**src/rtl/parity_sched_pkg.sv**
```systemverilog
// Shared types and default sizing for the parity frame scheduler.
package parity_sched_pkg;

  localparam int unsigned DefNreq     = 4;
  localparam int unsigned DefFrameLen = 8;

  typedef enum logic [1:0] {
    StIdle,
    StLoad,
    StShift,
    StReport
  } state_e;

endpackage

```
**src/rtl/serial_parity_core.sv**
```systemverilog
// Single-bit running XOR over a qualified serial stream; cleared at the start of each frame.
module serial_parity_core (
  input  logic clock,
  input  logic reset,
  input  logic clear,
  input  logic bit_in,
  input  logic bit_valid,
  output logic parity
);

  logic parity_q;

  always_ff @(posedge clock or posedge reset) begin
    if (reset) begin
      parity_q <= 1'b0;
    end else if (clear) begin
      parity_q <= 1'b0;
    end else if (bit_valid) begin
      parity_q <= parity_q ^ bit_in;
    end
  end

  assign parity = parity_q;

endmodule

```
**src/rtl/parity_frame_scheduler.sv**
```systemverilog
// Round-robin scheduler feeding NREQ requesters' frames LSB-first through one serial parity engine.
// Define PARITY_SCHED_ODD_EN to report odd parity instead of even; timing is unchanged.
module parity_frame_scheduler
  import parity_sched_pkg::*;
#(
  parameter int unsigned NREQ      = DefNreq,
  parameter int unsigned FRAME_LEN = DefFrameLen
) (
  input  logic                       clock,
  input  logic                       reset,
  input  logic [NREQ-1:0]            req,
  input  logic [NREQ*FRAME_LEN-1:0]  frame_data,
  output logic [NREQ-1:0]            gnt,
  output logic                       busy,
  output logic                       ser_bit,
  output logic                       ser_valid,
  output logic                       done,
  output logic [$clog2(NREQ)-1:0]    done_id,
  output logic                       parity_out
);

  localparam int unsigned IdW  = $clog2(NREQ);
  localparam int unsigned CntW = $clog2(FRAME_LEN + 1);

  state_e               state_q, state_d;
  logic [IdW-1:0]       sel_q, last_q, rr_sel;
  logic                 rr_hit;
  int unsigned          rr_idx;
  logic [FRAME_LEN-1:0] shift_q;
  logic [CntW-1:0]      cnt_q;
  logic                 shift_last;
  logic                 parity_raw;
  logic                 parity_fmt;

  // Search starts one past the last served requester so a held request cannot starve others.
  always_comb begin
    rr_sel = '0;
    rr_hit = 1'b0;
    rr_idx = 0;
    for (int unsigned off = 1; off <= NREQ; off++) begin
      rr_idx = (32'(last_q) + off) % NREQ;
      if (!rr_hit && req[rr_idx[IdW-1:0]]) begin
        rr_hit = 1'b1;
        rr_sel = rr_idx[IdW-1:0];
      end
    end
  end

  assign shift_last = (state_q == StShift) && (cnt_q == CntW'(FRAME_LEN - 1));

  always_ff @(posedge clock or posedge reset) begin
    if (reset) begin
      state_q <= StIdle;
    end else begin
      state_q <= state_d;
    end
  end

  always_comb begin
    state_d = state_q;
    unique case (state_q)
      StIdle:   if (rr_hit) state_d = StLoad;
      StLoad:   state_d = StShift;
      StShift:  if (shift_last) state_d = StReport;
      StReport: state_d = StIdle;
      default:  state_d = StIdle;
    endcase
  end

  always_ff @(posedge clock or posedge reset) begin
    if (reset) begin
      sel_q   <= '0;
      last_q  <= IdW'(NREQ - 1);
      shift_q <= '0;
      cnt_q   <= '0;
    end else begin
      if (state_q == StIdle && rr_hit) begin
        sel_q <= rr_sel;
      end
      if (state_q == StLoad) begin
        shift_q <= frame_data[32'(sel_q) * FRAME_LEN +: FRAME_LEN];
        cnt_q   <= '0;
      end else if (state_q == StShift) begin
        shift_q <= shift_q >> 1;
        cnt_q   <= cnt_q + 1'b1;
      end
      // Only a completed frame counts as served; reset restores the initial priority.
      if (state_q == StReport) begin
        last_q <= sel_q;
      end
    end
  end

  always_comb begin
    gnt        = '0;
    busy       = (state_q != StIdle);
    ser_bit    = 1'b0;
    ser_valid  = 1'b0;
    done       = 1'b0;
    done_id    = '0;
    parity_out = 1'b0;
    unique case (state_q)
      StIdle: ;
      StLoad:   gnt[sel_q] = 1'b1;
      StShift: begin
        ser_valid = 1'b1;
        ser_bit   = shift_q[0];
      end
      StReport: begin
        done       = 1'b1;
        done_id    = sel_q;
        parity_out = parity_fmt;
      end
      default: ;
    endcase
  end

  serial_parity_core u_core (
    .clock     (clock),
    .reset     (reset),
    .clear     (state_q == StLoad),
    .bit_in    (ser_bit),
    .bit_valid (ser_valid),
    .parity    (parity_raw)
  );

`ifdef PARITY_SCHED_ODD_EN
  assign parity_fmt = ~parity_raw;
`else
  assign parity_fmt = parity_raw;
`endif

endmodule

```
**config.mk**
```make
export PLATFORM = asap7
export DESIGN_NAME = parity_frame_scheduler
export DESIGN_NICKNAME = d
export VERILOG_FILES = /design/src/rtl/parity_sched_pkg.sv /design/src/rtl/serial_parity_core.sv /design/src/rtl/parity_frame_scheduler.sv
export SDC_FILE = /design/constraint.sdc
export NUM_CORES = 1
export LEC_CHECK = 0
export BUFFER_PORTS_ARGS = -buffer_cell BUFx2_ASAP7_75t_R
export CORE_MARGIN = 1
export CORE_UTILIZATION = 35
export CORNER = BC
export DETAILED_ROUTE_END_ITERATION = 10
export GPL_TIMING_DRIVEN = 0
export PLACE_DENSITY = 0.63
export REMOVE_ABC_BUFFERS = 1
export SLEW_MARGIN = 5
export SYNTH_ARGS = -nofsm -noshare
export SYNTH_HDL_FRONTEND = slang
export SYNTH_HIERARCHICAL = 1
export SYNTH_MINIMUM_KEEP_SIZE = 0
export SYNTH_SLANG_ARGS = --single-unit
export TNS_END_PERCENT = 50
```
**constraint.sdc**
```tcl
# times in ps, capacitances in fF
create_clock -name clock -period 660 [get_ports clock]
set_clock_uncertainty 20 [all_clocks]
set_input_delay 198 -clock clock [delete_from_list [all_inputs] [get_ports clock]]
set_output_delay 198 -clock clock [all_outputs]
set_load 2 [all_outputs]
```
**asap7_excerpts/config.mk**
```make
# Some lines of asap7/config.mk
# The design's config.mk overrides what is set with ?=.
export DONT_USE_CELLS          = *x1p*_ASAP7* *xp*_ASAP7*
export DONT_USE_CELLS          += SDF* ICG*
export PLACE_DENSITY ?= 0.60
export MIN_ROUTING_LAYER       ?= M2
export MIN_CLK_ROUTING_LAYER   ?= M4
export MAX_ROUTING_LAYER       ?= M7
```
**asap7_excerpts/tech.lef**
```lef
# Some lines of asap7/lef/asap7_tech_1x_201209.lef
LAYER M1
  TYPE ROUTING ;
  DIRECTION VERTICAL ;
  PITCH 0.036 ;
  WIDTH 0.018 ;
END M1
LAYER M2
  TYPE ROUTING ;
  DIRECTION HORIZONTAL ;
  WIDTH 0.018 ;
  PITCH 0.045 0.036 ;
END M2
LAYER M3
  TYPE ROUTING ;
  DIRECTION VERTICAL ;
  PITCH 0.036 ;
  WIDTH 0.018 ;
END M3
LAYER M4
  TYPE ROUTING ;
  DIRECTION HORIZONTAL ;
  PITCH 0.048 ;
  WIDTH 0.024 ;
END M4
LAYER M5
  TYPE ROUTING ;
  DIRECTION VERTICAL ;
  PITCH 0.048 ;
  WIDTH 0.024 ;
END M5
LAYER M6
  TYPE ROUTING ;
  DIRECTION HORIZONTAL ;
  PITCH 0.064 ;
  WIDTH 0.032 ;
END M6
LAYER M7
  TYPE ROUTING ;
  DIRECTION VERTICAL ;
  PITCH 0.064 ;
  WIDTH 0.032 ;
  TYPE ROUTING ;
  DIRECTION VERTICAL ;
END M7
# Some lines of asap7/lef/asap7sc7p5t_28_R_1x_220121a.lef
SITE asap7sc7p5t
  CLASS CORE ;
  SIZE 0.054 BY 0.270 ;
END asap7sc7p5t
```
**asap7_excerpts/setRC.tcl**
```tcl
# Some lines of asap7/setRC.tcl
# kohm/um and fF/um, for estimates until the routed wires are extracted.
set_layer_rc -layer M2 -resistance 4.62311E-02 -capacitance 1.84542E-01
set_layer_rc -layer M3 -resistance 3.63251E-02 -capacitance 1.53955E-01
set_layer_rc -layer M4 -resistance 2.03083E-02 -capacitance 1.89434E-01
set_layer_rc -layer M5 -resistance 1.93005E-02 -capacitance 1.71593E-01
set_layer_rc -layer M6 -resistance 1.18619E-02 -capacitance 1.76146E-01
set_layer_rc -layer M7 -resistance 1.25311E-02 -capacitance 1.47030E-01
set_wire_rc -signal -resistance 3.23151E-02 -capacitance 1.73323E-01
set_wire_rc -clock -resistance 5.13971E-02 -capacitance 1.44549E-01
```
**asap7_excerpts/cells.lib**
```liberty
/* Excerpt of the cell library that the flow read, with its values unchanged. It holds, for a
   selection of cell families, the type with the most instances after synthesis (run 1). Some cells
   of the worst setup path after synthesis (run 1) are included. Some of that path's arcs have their
   delay table, with only the index points near the path's slews and loads. All files have the units
   and conditions of the first. Everything else is left out. */
/* asap7/lib/NLDM/asap7sc7p5t_INVBUF_RVT_FF_nldm_220122.lib.gz */
library (asap7sc7p5t_INVBUF_RVT_FF_nldm_211120) {
  delay_model : table_lookup;
  capacitive_load_unit (1,ff);
  leakage_power_unit : "1pW";
  time_unit : "1ps";
  voltage_unit : "1V";
  nom_temperature : 0;
  nom_voltage : 0.77;
  operating_conditions (PVT_0P77V_0C) {
    process : 1;
    temperature : 0;
    voltage : 0.77;
  }
  lu_table_template (delay_template_7x7_x1) {
    variable_1 : input_net_transition;
    variable_2 : total_output_net_capacitance;
  }
  cell (BUFx2_ASAP7_75t_R) {
    area : 0.0729;
    pin (Y) {
      direction : output;
      function : "A";
      timing () {
        related_pin : "A";
        timing_sense : positive_unate;
        timing_type : combinational;
        cell_fall (delay_template_7x7_x1) {
          index_1 ("10, 20");
          index_2 ("2.88, 5.76, 11.52");
          values ( \
            "17.2451, 21.0313, 27.9712", \
            "20.3794, 24.1683, 31.066" \
          );
        }
      }
    }
    pin (A) {
      direction : input;
      capacitance : 0.577042;
    }
  }
  cell (INVx1_ASAP7_75t_R) {
    area : 0.04374;
    leakage_power () {
      value : 32.6162;
    }
    pin (Y) {
      direction : output;
      function : "!A";
      timing () {
        related_pin : "A";
        timing_sense : negative_unate;
        timing_type : combinational;
        cell_rise (delay_template_7x7_x1) {
          index_1 ("5, 10, 20");
          index_2 ("1.44, 2.88");
          values ( \
            "7.10554, 10.9386", \
            "8.77241, 12.5882", \
            "11.5546, 16.0743" \
          );
        }
        cell_fall (delay_template_7x7_x1) {
          index_1 ("20, 40");
          index_2 ("1.44, 2.88, 5.76");
          values ( \
            "10.1602, 14.3589, 21.2492", \
            "13.0167, 18.6943, 27.2499" \
          );
        }
      }
    }
    pin (A) {
      direction : input;
      capacitance : 0.683716;
    }
  }
}
/* asap7/lib/NLDM/asap7sc7p5t_OA_RVT_FF_nldm_211120.lib.gz */
library (asap7sc7p5t_OA_RVT_FF_nldm_211120) {
  cell (OA211x2_ASAP7_75t_R) {
    area : 0.11664;
    leakage_power () {
      value : 109.87;
    }
    pin (Y) {
      direction : output;
      function : "(A1 * B * C) + (A2 * B * C)";
    }
    pin (A1) {
      direction : input;
      capacitance : 0.541166;
    }
    pin (A2) {
      direction : input;
      capacitance : 0.570419;
    }
    pin (B) {
      direction : input;
      capacitance : 0.437017;
    }
    pin (C) {
      direction : input;
      capacitance : 0.447261;
    }
  }
}
/* asap7/lib/NLDM/asap7sc7p5t_SIMPLE_RVT_FF_nldm_211120.lib.gz */
library (asap7sc7p5t_SIMPLE_RVT_FF_nldm_250407) {
  lu_table_template (delay_template_7x7) {
    variable_1 : input_net_transition;
    variable_2 : total_output_net_capacitance;
  }
  cell (NAND2x1_ASAP7_75t_R) {
    area : 0.08748;
    cell_leakage_power : 73.0228;
    leakage_power () {
      value : 73.0228;
    }
    pin (Y) {
      direction : output;
      function : "(!A) + (!B)";
    }
    pin (A) {
      direction : input;
      capacitance : 1.07898;
    }
    pin (B) {
      direction : input;
      capacitance : 1.08055;
    }
  }
  cell (OR4x1_ASAP7_75t_R) {
    area : 0.10206;
    pin (Y) {
      direction : output;
      function : "(A) + (B) + (C) + (D)";
      timing () {
        related_pin : "C";
        timing_sense : positive_unate;
        timing_type : combinational;
        cell_fall (delay_template_7x7) {
          index_1 ("5, 10, 20");
          index_2 ("0.72, 1.44");
          values ( \
            "25.011, 27.8934", \
            "25.9044, 28.7735", \
            "27.6714, 30.5369" \
          );
        }
      }
    }
    pin (A) {
      direction : input;
      capacitance : 0.65693;
    }
    pin (B) {
      direction : input;
      capacitance : 0.613645;
    }
    pin (C) {
      direction : input;
      capacitance : 0.612334;
    }
    pin (D) {
      direction : input;
      capacitance : 0.630443;
    }
  }
}
/* asap7/lib/NLDM/asap7sc7p5t_SEQ_RVT_FF_nldm_220123.lib */
library (asap7sc7p5t_SEQ_RVT_FF_nldm_220123) {
  lu_table_template (delay_template_7x7) {
    variable_1 : input_net_transition;
    variable_2 : total_output_net_capacitance;
  }
  cell (DFFASRHQNx1_ASAP7_75t_R) {
    area : 0.37908;
    pin (QN) {
      direction : output;
      function : "IQN";
      timing () {
        related_pin : "CLK";
        timing_sense : non_unate;
        timing_type : rising_edge;
        cell_rise (delay_template_7x7) {
          index_1 ("5, 10");
          index_2 ("1.44, 2.88, 5.76");
          values ( \
            "40.4758, 46.3054, 55.9834", \
            "42.001, 47.8334, 57.5094" \
          );
        }
      }
    }
    pin (CLK) {
      direction : input;
      capacitance : 0.503152;
    }
    pin (D) {
      direction : input;
      capacitance : 0.623429;
    }
    pin (RESETN) {
      direction : input;
      capacitance : 0.802909;
    }
    pin (SETN) {
      direction : input;
      capacitance : 1.16446;
    }
    ff (IQN,IQNN) {
      clear : "!SETN";
      clocked_on : "CLK";
      next_state : "!D";
      preset : "!RESETN";
    }
  }
}
```
# Yosys cells after proc, flatten, opt, wreduce, memory -nomap -nowiden
# Index checks and enable logic that the tools add are counted.
# W data, S select, Z words.
# word_totals
latchBits	0
regBits	19
mem_count	0
ram_bits	0
romBits	0
# op_classes
eq_ne	6
n_mux	33
div	0
mul	0
reduce_logical	14
n_addsub	5
order_cmp	6
shift	1
bitwise	1
# ops
operator	n
$shiftx A32 B6 Y8	1
$mux W8	2
$lt A2 B3 Y1 const B	5
$mux W1	15
$mux W2	7
$mux W4	3
$bmux W1 S2	4
$pmux W2 S4	1
$logic_and A1 B1 Y1	6
$reduce_bool A2 Y1	3
$add A2 B1 Y2 const B	2
$add A2 B2 Y2 const B	2
$add A4 B1 Y4 const B	1
$eq A2 B2 Y1 const B	2
$eq A4 B3 Y1 const B	1
$ne A2 B2 Y1 const B	2
$logic_not A1 Y1	3
$demux W1 S2	1
$eq A2 B1 Y1 const B	1
$ge A2 B1 Y1 const B	1
$logic_not A2 Y1	1
$reduce_and A2 Y1	1
$xor A1 B1 Y1	1

# Longest topological paths before layout
# Gate-level depths: netlist (run 1).
# depth
word_depth	15
ltp_mapped	6
ltp_nobuf	5

# Hierarchy
# The synthesis (run 1) kept the hierarchy.
# by_module_without_submodules
mod	area_each_um2	seq_area_each_um2	cells_per_inst	instances
parity_frame_scheduler	22.599	6.823	191	1
serial_parity_core	0.860	0.379	8	1

# Worst setup path after synthesis (run 1)
# OpenSTA, ideal clock, no wires.
# synth_timing
path_type	flip-flop to output port
from	register state_q[1]
to	output port gnt[3]
path_stages_with_launch	6
t_required_ps	442.0
arrival_time_ps	147.5
path_slack_ps	294.5
cell_sequence	DFFASRHQNx1 -> INVx1 -> BUFx2 -> BUFx2 -> OR4x1 -> INVx1
# synth_via
elab_chain_cells	2
# synth_lines
element	line	source
from (decl)	parity_frame_scheduler.sv:25	state_e state_q, state_d;
from (signal assigned)	parity_frame_scheduler.sv:53	state_q <= StIdle;
from (signal assigned)	parity_frame_scheduler.sv:55	state_q <= state_d;
$eq A2 B1 Y1	parity_frame_scheduler.sv:102	unique case (state_q)
$mux W4	parity_frame_scheduler.sv:102	
to (decl)	parity_frame_scheduler.sv:13	output logic [NREQ-1:0] gnt,
# Every way passes these cells.

# Worst setup path in the final report (run 1)
# Ends and elaborated chain as after synthesis.

# Use of the excerpt's cells after synthesis (run 1)
# synth_cells_by_type
lib_cell	n	area_um2
INVx1	35	1.531
OA211x2	32	3.732
NAND2x1	24	2.100
DFFASRHQNx1	19	7.203
BUFx2	11	0.802
OR4x1	2	0.204
other types (18)	76	7.888
total	199	23.459

# Slew, load and delay along the worst setup path after synthesis (run 1)
# OpenSTA, ideal clock, no wires.
# synth_path_start
path_type	flip-flop to output port
launch_clk_at_ps	0.0
# synth_path_arcs
lib_cell	pins	edges	input_slew_ps	fanout	output_load_fF	arc_delay_ps	t_out_ps
DFFASRHQNx1	CLK->QN	rise->rise	0.0	7	4.16	49.1	49.1
INVx1	A->Y	rise->fall	34.7	3	1.81	13.6	62.7
BUFx2	A->Y	fall->fall	16.8	10	6.28	23.8	86.5
BUFx2	A->Y	fall->fall	18.6	10	5.80	23.8	110.3
OR4x1	C->Y	fall->fall	17.5	1	0.68	27.1	137.3
INVx1	A->Y	fall->rise	9.7	1	2.00	10.2	147.5
# synth_path_end
arrival_time_ps	147.5
t_required_ps	442.0
path_slack_ps	294.5

==> run_results.csv, run 1 <==
group,metric,value,unit
clock_network,cts.sinks,19,
placed_design,dp_slack,210,ps
floorplanning,start_util,35.5,%
pwr,peakVddDrop,2520,uV
critical_path,r2r_cells,5,
sta,period_minus_slack,491,ps
run_status,status,"complete, no violations",
finish,drive_above_1_share,42.9,%
critical_path,crit_fanout,25,
sta,slew_headroom,26.7,%
critical_path,cp-start-kind,"flip-flop",
worst_hold_path,hp-start,"cnt_q[3]$_DFFE_PP0P_",
clock_network,clk_pin_slew,23,ps
detailed_routing,viasPerCell,6.04,
finish,instances_no_fill,314,
detailed_routing,drcViolationCount,0,
detailed_routing,dr_wl_m3,221,um
detailed_routing,ant_nets,0,
worst_hold_path,min_path_type,"reg -> reg",
sta,finalHoldViolCount,0,
critical_path,endpoint_kind,"output pin",
finish,n_antenna_cell,0,
worst_hold_path,hold_depth,1,
critical_path,critical_path_class,"reg -> out",
floorplanning,num_rows,30,
detailed_routing,dr.pass1.iters,4,
synth,avgSynthCellArea,0.118,sq um
clock_network,cts_resized,0,
placed_design,dp_hpwl,330,um
worst_hold_path,worstHoldEndpoint,"cnt_q[3]$_DFFE_PP0P_",
clock_network,cts_buffers,3,
sta,fmax,2040,MHz
critical_path,required,442,ps
synth,yosysWarnings,33,
synth,ys_seq_elements,19,
finish,num-nets-final,293,
clock_network,cts_hold_buf,0,
sta,tns,0,ps
finish,syn2layout_area_growth,20.6,%
sta,rsz0062_at_grt,"no",
synth,synth_cell_type_count,24,
detailed_routing,drt-total-wl,447,um
finish,final_area,28.3,sq um
floorplanning,core_area,66.0,sq um
sta,drv_slew,0,
sta,hold_slack,31.9,ps
sta,setup_viol,0,
synth,synth.cell_area,23.5,sq um
critical_path,arrival,273,ps
grt,grt_use_total,5.49,%
clock_network,htree_levels,1,
synth,synthesis.instances,199,
grt,grt_pass1_vias,1802,
detailed_routing,wl_per_cell,1.42,um
critical_path,r2r_end,"cnt_q[3]$_DFFE_PP0P_",
finish,layout_commonest_cell,"BUFx2",
pwr,p_per_area,12700,nW/um^2
placed_design,routabilityCongestion,0.533,
clock_network,clock_path_buffers,2,
pwr,leakagePower,14.8,nW
placed_design,placed_area,28.0,sq um
detailed_routing,drt_iter0_markers,66,
detailed_routing,vias,1897,
detailed_routing,wl_m2,169,um
clock_network,insertion_delay,34,ps
run,cap_violations,0,
detailed_routing,wl_m4,33,um
clock_network,cts_setup_buffers,0,
sta,period_share,74.3,%
critical_path,regToRegStartpoint,"state_q[1]$_DFFE_PP0P_",
floorplanning,fp.dieH,10.2,um
sta,worstMarginPinSlew,234,ps
critical_path,reg2reg_slack,369,ps
synth,ys_seq_area_share,30.7,%
placed_design,port_buffers,48,
floorplanning,ioPinCount,49,
floorplanning,dieArea,104,sq um
grt,grt_overflow,0,
placed_design,numPlacedInstances,310,
finish,mostFrequentLayoutCells,"BUFx2, INVx1, OA211x2",
sta,layout_setup_ws,169,ps
floorplanning,die_w,10.2,um
grt,grt_max_degree,40,
clock_network,tritoncts,"built",
clock_network,clockRootBuffer,"BUFx2",
grt,grt_pass1_wl,739,um
power by group:
part | internal (W) | total [W] | switching [W] | leakage, nW
Clock | 0.00000812 | 0.0000215 | 0.0000134 | 0.174
Combinational | 0.000126 | 0.000214 | 0.0000882 | 12.5
Sequential | 0.0000734 | 0.000125 | 0.0000515 | 2.19
layer usage:
layer	vias to the layer above	track usage [%]	share of wire [%]
M7	-	0	0
M6	0	0	0
M5	0	2.14	5.1
M4	33	1.69	7.4
M3	106	11.5	49
M2	999	11.4	38
M1	759	-	-
cells in the mapped netlist:
| library cell | number | share of area (%) |
|---|---|---|
| XNOR2x2 | 1 | 0.68 |
| INVx1 | 35 | 6.5 |
| OR4x1 | 2 | 0.87 |
| NOR2x1 | 3 | 1.1 |
| AO221x1 | 1 | 0.62 |
| BUFx4f | 1 | 0.50 |
| OR2x2 | 9 | 3.4 |
| NAND2x1 | 24 | 8.9 |
| AOI21x1 | 1 | 0.50 |
| BUFx12f | 2 | 2.2 |
| AND2x2 | 3 | 1.1 |
| AOI22x1 | 1 | 0.62 |
| AO21x1 | 10 | 3.7 |
| DFFASRHQNx1 | 19 | 31 |
| OA211x2 | 32 | 16 |
| OAI21x1 | 4 | 2.0 |
| NOR2x2 | 7 | 4.4 |
| BUFx2 | 11 | 3.4 |
| AND3x1 | 9 | 3.4 |
| OA21x2 | 5 | 2.2 |
| OR3x1 | 14 | 5.2 |
| AO32x1 | 2 | 0.99 |
| NOR3x1 | 1 | 0.68 |
| TIEHIx1 | 2 | 0.37 |
worst max-delay path, cell delays in order (launching register included):
cell         delay [ps]
DFFASRHQNx1          97
INVx1                76
OR4x1                38
INVx1                 7
BUFx2                15
per-stage QoR:
stage                     util [%]  total power [W]
after CTS                     42.8         0.000363
after detailed placement      42.4         0.000342
after global placement        42.4         0.000340
after global routing          42.8         0.000376
after floorplan                  -         0.000304
final                         42.8         0.000361
final cells by class:
cell class | count | area [sq um]
multi-input combinational | 129 | 13.2
clock buffer | 4 | 0.292
fill | 376 | 37.7
tie | 19 | 0.831
inverter | 35 | 1.53
timing repair buffer | 48 | 3.50
tap | 60 | 1.75
sequential | 19 | 7.20
state kept, by name, summed over array words and instances (netlist names):
signal	count
u_core/parity	1
state_q	2
cnt_q	4
last_q	2
shift_q	8
sel_q	2
cells by family (layout without fill, tap and decap cells):
group / after synthesis / after routing / share of synthesized area [%]
simple gates: 72 / 72 / 29.0
compound gates: 56 / 56 / 26.5
buf+inv: 49 / 87 / 12.7
flops: 19 / 19 / 30.7
other cells: 2 / 19 / 0.373
xor+xnor: 1 / 1 / 0.684
worst max-delay path by stage:
stage	from	to	slack [ps]	cells after the start
detailed placement	state_q[1]$_DFFE_PP0P_	gnt[3]	210	4
floorplan	state_q[1]$_DFFE_PP0P_	gnt[3]	252	3
global placement	state_q[1]$_DFFE_PP0P_	gnt[3]	210	4
finish	state_q[1]$_DFFE_PP0P_	gnt[3]	169	4
CTS	state_q[1]$_DFFE_PP0P_	gnt[3]	168	4
global route	state_q[1]$_DFFE_PP0P_	gnt[3]	156	4
No activity file was read; power rests on OpenSTA's default activity.
==> run 2: changes to the inputs <==
- PLACE_DENSITY: 0.63 -> 0.65
- clock period: 660 -> 450 ps (I/O delays scaled with it)
==> run 2 against run 1 <==
Net effect:
- first-iteration DRC count down 9.1%
- via count down 1.2%
- critical path depth unchanged
- cell area up 0.57%
- clock power up 110%
- sequential share of layout area down 0.14 points
- wire length down 0.89%
- final cell count unchanged
- sequential power up 46%
- register-to-register slack worse by 210 ps
- critical path type unchanged
- die area unchanged
==> run_results.csv, run 2 (synthesized netlist as in run 1, its figures left out) <==
group,metric,value,unit
run_status,status,"complete, no violations",
finish,syn2layout_area_growth,21.3,%
detailed_routing,drt-total-wl,443,um
critical_path,slowest_delay,95,ps
floorplanning,ioPinCount,49,
pwr,pwr-share-seq,33.7,%
floorplanning,core_area,66.0,sq um
pwr,peakVddDrop,3300,uV
pwr,combinationalPowerShare,58.1,%
pwr,p_int,0.000317,W
worst_hold_path,min_path_type,"reg -> reg",
critical_path,cp-start-kind,"flip-flop",
sta,rsz0062_at_grt,"no",
finish,n_antenna_cell,0,
floorplanning,fp.dieH,10.2,um
pwr,p_sw_share,41.5,%
finish,layout_commonest_cell,"BUFx2",
pwr,p_per_area,19100,nW/um^2
sta,setup_viol,0,
sta,tns,0,ps
sta,slew_headroom,22.8,%
detailed_routing,ant_nets,0,
clock_network,cts_resized,0,
critical_path,crit_family,"buffers and inverters",
detailed_routing,vias,1875,
finish,drive_above_1_share,42.9,%
critical_path,path_cells,"INVx1, OR4x1, INVx1, BUFx2",
finish,fillers,376,
clock_network,clockRootBuffer,"BUFx2",
sta,period_minus_slack,424,ps
critical_path,endpoint_kind,"output pin",
floorplanning,num_rows,30,
grt,grt_overflow,0,
placed_design,port_buffers,48,
finish,fin_util,43.1,%
grt,grt_max_degree,40,
floorplanning,die_w,10.2,um
finish,num-nets-final,293,
clock_network,clock_path_buffers,2,
finish,final_area,28.5,sq um
clock_network,clk_pin_slew,23,ps
critical_path,path_buf_inv,3,
detailed_routing,wl_m4,29,um
pwr,clockPowerShare,8.1,%
detailed_routing,dr_wl_m3,212,um
detailed_routing,drt_iter0_markers,60,
placed_design,routabilityCongestion,0.522,
critical_path,required,295,ps
clock_network,cts_setup_buffers,0,
finish,top_regs,"shift_q (8), cnt_q (4)",
detailed_routing,viasPerCell,5.97,
clock_network,insertion_delay,34,ps
clock_network,cts_hold_buf,0,
pwr,p_sw,0.000225,W
pwr,leakagePower,15.0,nW
finish,multiInputGateArea,13.2,sq um
grt,grt_use_total,5.27,%
sta,worstMarginPinSlew,247,ps
critical_path,crit_fanout,25,
sta,drv_slew,0,
sta,fmax,2360,MHz
floorplanning,dieArea,104,sq um
finish,largest_reg_flops,8,
clock_network,htree_levels,1,
placed_design,dp_hpwl,324,um
grt,grt_pass1_wl,712,um
finish,seqCellArea,7.20,sq um
clock_network,cts.sinks,19,
floorplanning,start_util,35.5,%
detailed_routing,dr.pass1.iters,3,
clock_network,cts_buffers,3,
clock_network,tritoncts,"built",
critical_path,crit_top_cell,"INVx1",
sta,hold_slack,31.0,ps
detailed_routing,wl_per_cell,1.41,um
sta,period_share,94.2,%
grt,grt_pass1_vias,1774,
detailed_routing,drcViolationCount,0,
critical_path,arrival,269,ps
placed_design,placed_area,28.0,sq um
critical_path,cpMaxStageDelayCell,"DFFASRHQNx1",
finish,mostFrequentLayoutCells,"BUFx2, INVx1, OA211x2",
sta,finalHoldViolCount,0,
finish,regMostFlops,"shift_q",
run,cap_violations,0,
detailed_routing,wl_m2,173,um
critical_path,critical_path_class,"reg -> out",
==> run 2: power by group through the flow <==
stage                     logic [W]  clock network (W)  registers (W)
after floorplan            0.000273                  0       0.000173
after global placement     0.000314                  0       0.000186
after detailed placement   0.000315                  0       0.000186
after CTS                  0.000316          0.0000450       0.000184
after global routing       0.000329          0.0000466       0.000188
final                      0.000315          0.0000442       0.000183
==> run 2: final cells by class <==
cell class | count | share of cell area [%]
multi-input combinational | 129 | 46.4
sequential | 19 | 25.3
timing repair buffer | 48 | 12.3
tap | 60 | 6.15
clock buffer | 4 | 1.59
tie | 19 | 2.92
inverter | 35 | 5.38
==> run 2: final timing paths <==
| check | start | end | slack, ps | cells past startpoint |
|---|---|---|---|---|
| max | state_q[1]$_DFFE_PP0P_ | gnt[3] | 26 | 4 |
| min in group asynchronous | reset | u_core/parity$_DFFE_PP0P_ | 76 | 2 |
| min reg2reg | cnt_q[3]$_DFFE_PP0P_ | cnt_q[3]$_DFFE_PP0P_ | 31 | 1 |
| min | cnt_q[3]$_DFFE_PP0P_ | cnt_q[3]$_DFFE_PP0P_ | 31 | 1 |
| max in group asynchronous | reset | last_q[1]$_DFFE_PP1P_ | 259 | 2 |
| max reg2reg | state_q[1]$_DFFE_PP0P_ | cnt_q[3]$_DFFE_PP0P_ | 162 | 5 |
==> run 2: through the flow <==
| step | total power (W) | std cells | setup WS [ps] |
|---|---|---|---|
| global placement | 0.000500 | 310 | 65.2 |
| finish | 0.000543 | 314 | 26.2 |
| global route | 0.000563 | 314 | 12.8 |
| floorplan | 0.000446 | 202 | 105 |
| CTS | 0.000545 | 314 | 24.6 |
| detailed placement | 0.000501 | 310 | 66.3 |
==> run 2: metal layers <==
layer	track usage [%]	vias up	part of all wire, %
M7	0	-	0
M6	0	0	0
M5	2.10	0	6.1
M4	1.41	34	6.5
M3	10.2	91	48
M2	12.1	991	39
M1	-	759	-
==> run 3: changes to the inputs <==
- ABC_AREA: unset -> 1
- GPL_TIMING_DRIVEN: 0 -> unset
- PLACE_DENSITY: 0.65 -> 0.66
- SETUP_SLACK_MARGIN: unset -> 50.0
==> run 3 against run 2 <==
Net effect:
- non-clock buffer count stayed put
- largest cell class unchanged
- via count down 12%
- worst hold slack got worse by 2.3 ps
- largest power group unchanged
- sequential power is 28% lower
==> run_results.csv, run 3 <==
group,metric,value,unit
run_status,status,"complete, no violations",
critical_path,crit_fanout,16,
finish,drive_above_1_share,35.4,%
synth,ys_seq_area_share,32.2,%
placed_design,numPlacedInstances,297,
sta,period_minus_slack,348,ps
detailed_routing,wl_m2,186,um
synth,synth-xor-area-share,1.44,%
sta,period_share,77.3,%
synth,synthTopCellsByCount,"INVx1, AO22x1, DFFASRHQNx1",
critical_path,r2r_cells,8,
finish,instances_no_fill,301,
clock_network,cts_buffers,3,
worst_hold_path,min_path_type,"reg -> reg",
synth,netlist_top_cells_area,"DFFASRHQNx1, AO22x1, NOR2x1, NAND2x1, INVx1",
detailed_routing,vias,1654,
grt,grt_max_degree,19,
floorplanning,dieArea,99.8,sq um
synth,synth_cell_type_count,23,
critical_path,required,295,ps
synth,ys_seq_elements,19,
finish,syn2layout_area_growth,25.8,%
floorplanning,die_w,9.99,um
finish,layout_commonest_cell,"BUFx2",
finish,fin_util,45.2,%
clock_network,cts.sinks,19,
sta,drv_slew,0,
pwr,leakagePower,13.8,nW
finish,regMostFlops,"shift_q",
detailed_routing,drt_iter0_markers,21,
synth,synth-simple-area-share,29.0,%
finish,n_antenna_cell,0,
clock_network,clockRootBuffer,"BUFx2",
sta,finalHoldViolCount,0,
grt,grt_use_total,5.42,%
sta,worstMarginPinSlew,137,ps
clock_network,clk_pin_slew,26,ps
critical_path,arrival,193,ps
pwr,peakVddDrop,3170,uV
pwr,p_per_area,17700,nW/um^2
floorplanning,core_area,62.2,sq um
pwr,p_sw_share,45.6,%
floorplanning,ioPinCount,49,
critical_path,endpoint_kind,"output pin",
finish,mostFrequentLayoutCells,"BUFx2, INVx1, AO22x1",
grt,grt_pass1_wl,700,um
synth,synth_comb_area_leader,"simple AND/OR/NAND/NOR gates",
pwr,pwr-share-seq,26.7,%
critical_path,path_buf_inv,1,
synth,synthAdderAreaFrac,0,%
clock_network,cts_hold_buf,0,
detailed_routing,ant_nets,0,
run,cap_violations,0,
critical_path,crit_family,"simple AND/OR/NAND/NOR gates",
clock_network,cts_resized,0,
critical_path,cp.depth,3,
clock_network,tritoncts,"built",
placed_design,port_buffers,48,
grt,grt_overflow,0,
synth,synth.cell_area,22.3,sq um
finish,num-nets-final,282,
critical_path,cp-start-kind,"flip-flop",
synth,synthMostInstantiatedCell,"INVx1",
detailed_routing,viasPerCell,5.50,
detailed_routing,wl_m4,39,um
sta,tns,0,ps
sta,slew_headroom,57.1,%
critical_path,slowest_delay,59,ps
clock_network,clock_path_buffers,2,
floorplanning,fp.dieH,9.99,um
pwr,p_int,0.000270,W
worst_hold_path,hold_depth,2,
pwr,clockPowerShare,9.0,%
synth,synth_top_area_share,32.2,%
critical_path,critical_path_class,"reg -> out",
detailed_routing,dr.pass1.iters,2,
detailed_routing,drt-total-wl,417,um
critical_path,cpMaxStageDelayCell,"DFFASRHQNx1",
clock_network,cts_setup_buffers,0,
synth,avgSynthCellArea,0.125,sq um
detailed_routing,wl_per_cell,1.39,um
floorplanning,start_util,35.9,%
pwr,p_sw,0.000227,W
finish,fillers,364,
critical_path,path_cells,"NOR2x1, AND2x2, BUFx2",
synth,synthArstFlopShare,100,%
synth,synthesis.instances,179,
detailed_routing,drcViolationCount,0,
pwr,combinationalPowerShare,64.3,%
grt,grt_pass1_vias,1608,
sta,fmax,2880,MHz
sta,setup_viol,0,
clock_network,insertion_delay,35,ps
finish,largest_reg_flops,8,
clock_network,htree_levels,1,
finish,top_regs,"shift_q (8), cnt_q (4)",
synth,postSynth.topFlopCell,"DFFASRHQNx1",
placed_design,routabilityCongestion,0.537,
detailed_routing,dr_wl_m3,172,um
placed_design,dp_hpwl,328,um
sta,rsz0062_at_grt,"no",
synth,synth_compound_area_share,27.9,%
synth,yosysWarnings,33,
synth,yosysTopAreaCell,"DFFASRHQNx1",
floorplanning,num_rows,29,
[run 3: cell count changes after synthesis, sizes merged, moves of 9 or more]
| cell | before | now |
|---|---|---|
| AND2 | 3 | 12 |
| OR3 | 14 | 0 |
| OA211 | 32 | 0 |
| AO22 | 0 | 24 |
| NOR2 | 10 | 19 |
| BUF | 14 | 5 |
[run 3: logic make-up after synthesis]
logic type / count (synthesis)
xor gates and xnor gates: 2
DFF: 19
and+or+nand+nor: 67
AOI/OAI and AO/OA: 54
buffers and inverters: 35
other: 2
[run 3: final cells by class]
class                      count  area (sq um)  area share, %
clock buffer                   4         0.452           1.61
inverter                      30          1.39           4.93
multi-input combinational    123          13.0           46.4
sequential                    19          7.20           25.6
tap                           58          1.69           6.02
tie                           19         0.831           2.96
timing repair buffer          48          3.50           12.5
[run 3: metal layers]
metal / global-route usage (%) / part of all wire [%]
M2: 12.9 / 45
M3: 9.19 / 41
M4: 2.47 / 9.4
M5: 2.19 / 4.1
M6: 0 / 0
M7: 0 / 0
[run 3: worst paths after layout]
check / to / start / slack (ps)
max: gnt[0] / state_q[0]$_DFFE_PP0P_ / 102
min: shift_q[7]$_DFFE_PP0P_ / shift_q[7]$_DFFE_PP0P_ / 29
max reg2reg: sel_q[1]$_DFFE_PP0P_ / last_q[0]$_DFFE_PP1P_ / 197
min reg2reg: shift_q[7]$_DFFE_PP0P_ / shift_q[7]$_DFFE_PP0P_ / 29
max in group asynchronous: last_q[0]$_DFFE_PP1P_ / reset / 261
min in group asynchronous: u_core/parity$_DFFE_PP0P_ / reset / 75
[run 3: per-stage QoR]
stage          cell area, sq um  total power [W]  hold WS, ps  setup slack [ps]
5_1_grt                    28.1         0.000519         30.8              96.0
6_report                   28.1         0.000496         28.7               102
4_1_cts                    28.1         0.000498         28.4               102
3_5_place_dp               27.6         0.000453         27.7               144
3_3_place_gp               27.6         0.000453         27.5               146
2_1_floorplan              22.5         0.000406         26.1               170
[run 3: power groups by stage]
stage	registers [W]	logic [W]	clock network, W
floorplan	0.000132	0.000274	0
global placement	0.000134	0.000319	0
detailed placement	0.000135	0.000319	0
CTS	0.000133	0.000320	0.0000457
global route	0.000135	0.000337	0.0000470
finish	0.000132	0.000319	0.0000448
[run 3: worst min-delay path, delay by kind of cell (launching register included)]
family	cells	cell delay, ps
AOI/OAI and AO/OA	1	15
buffers and inverters	1	7
DFF	1	41
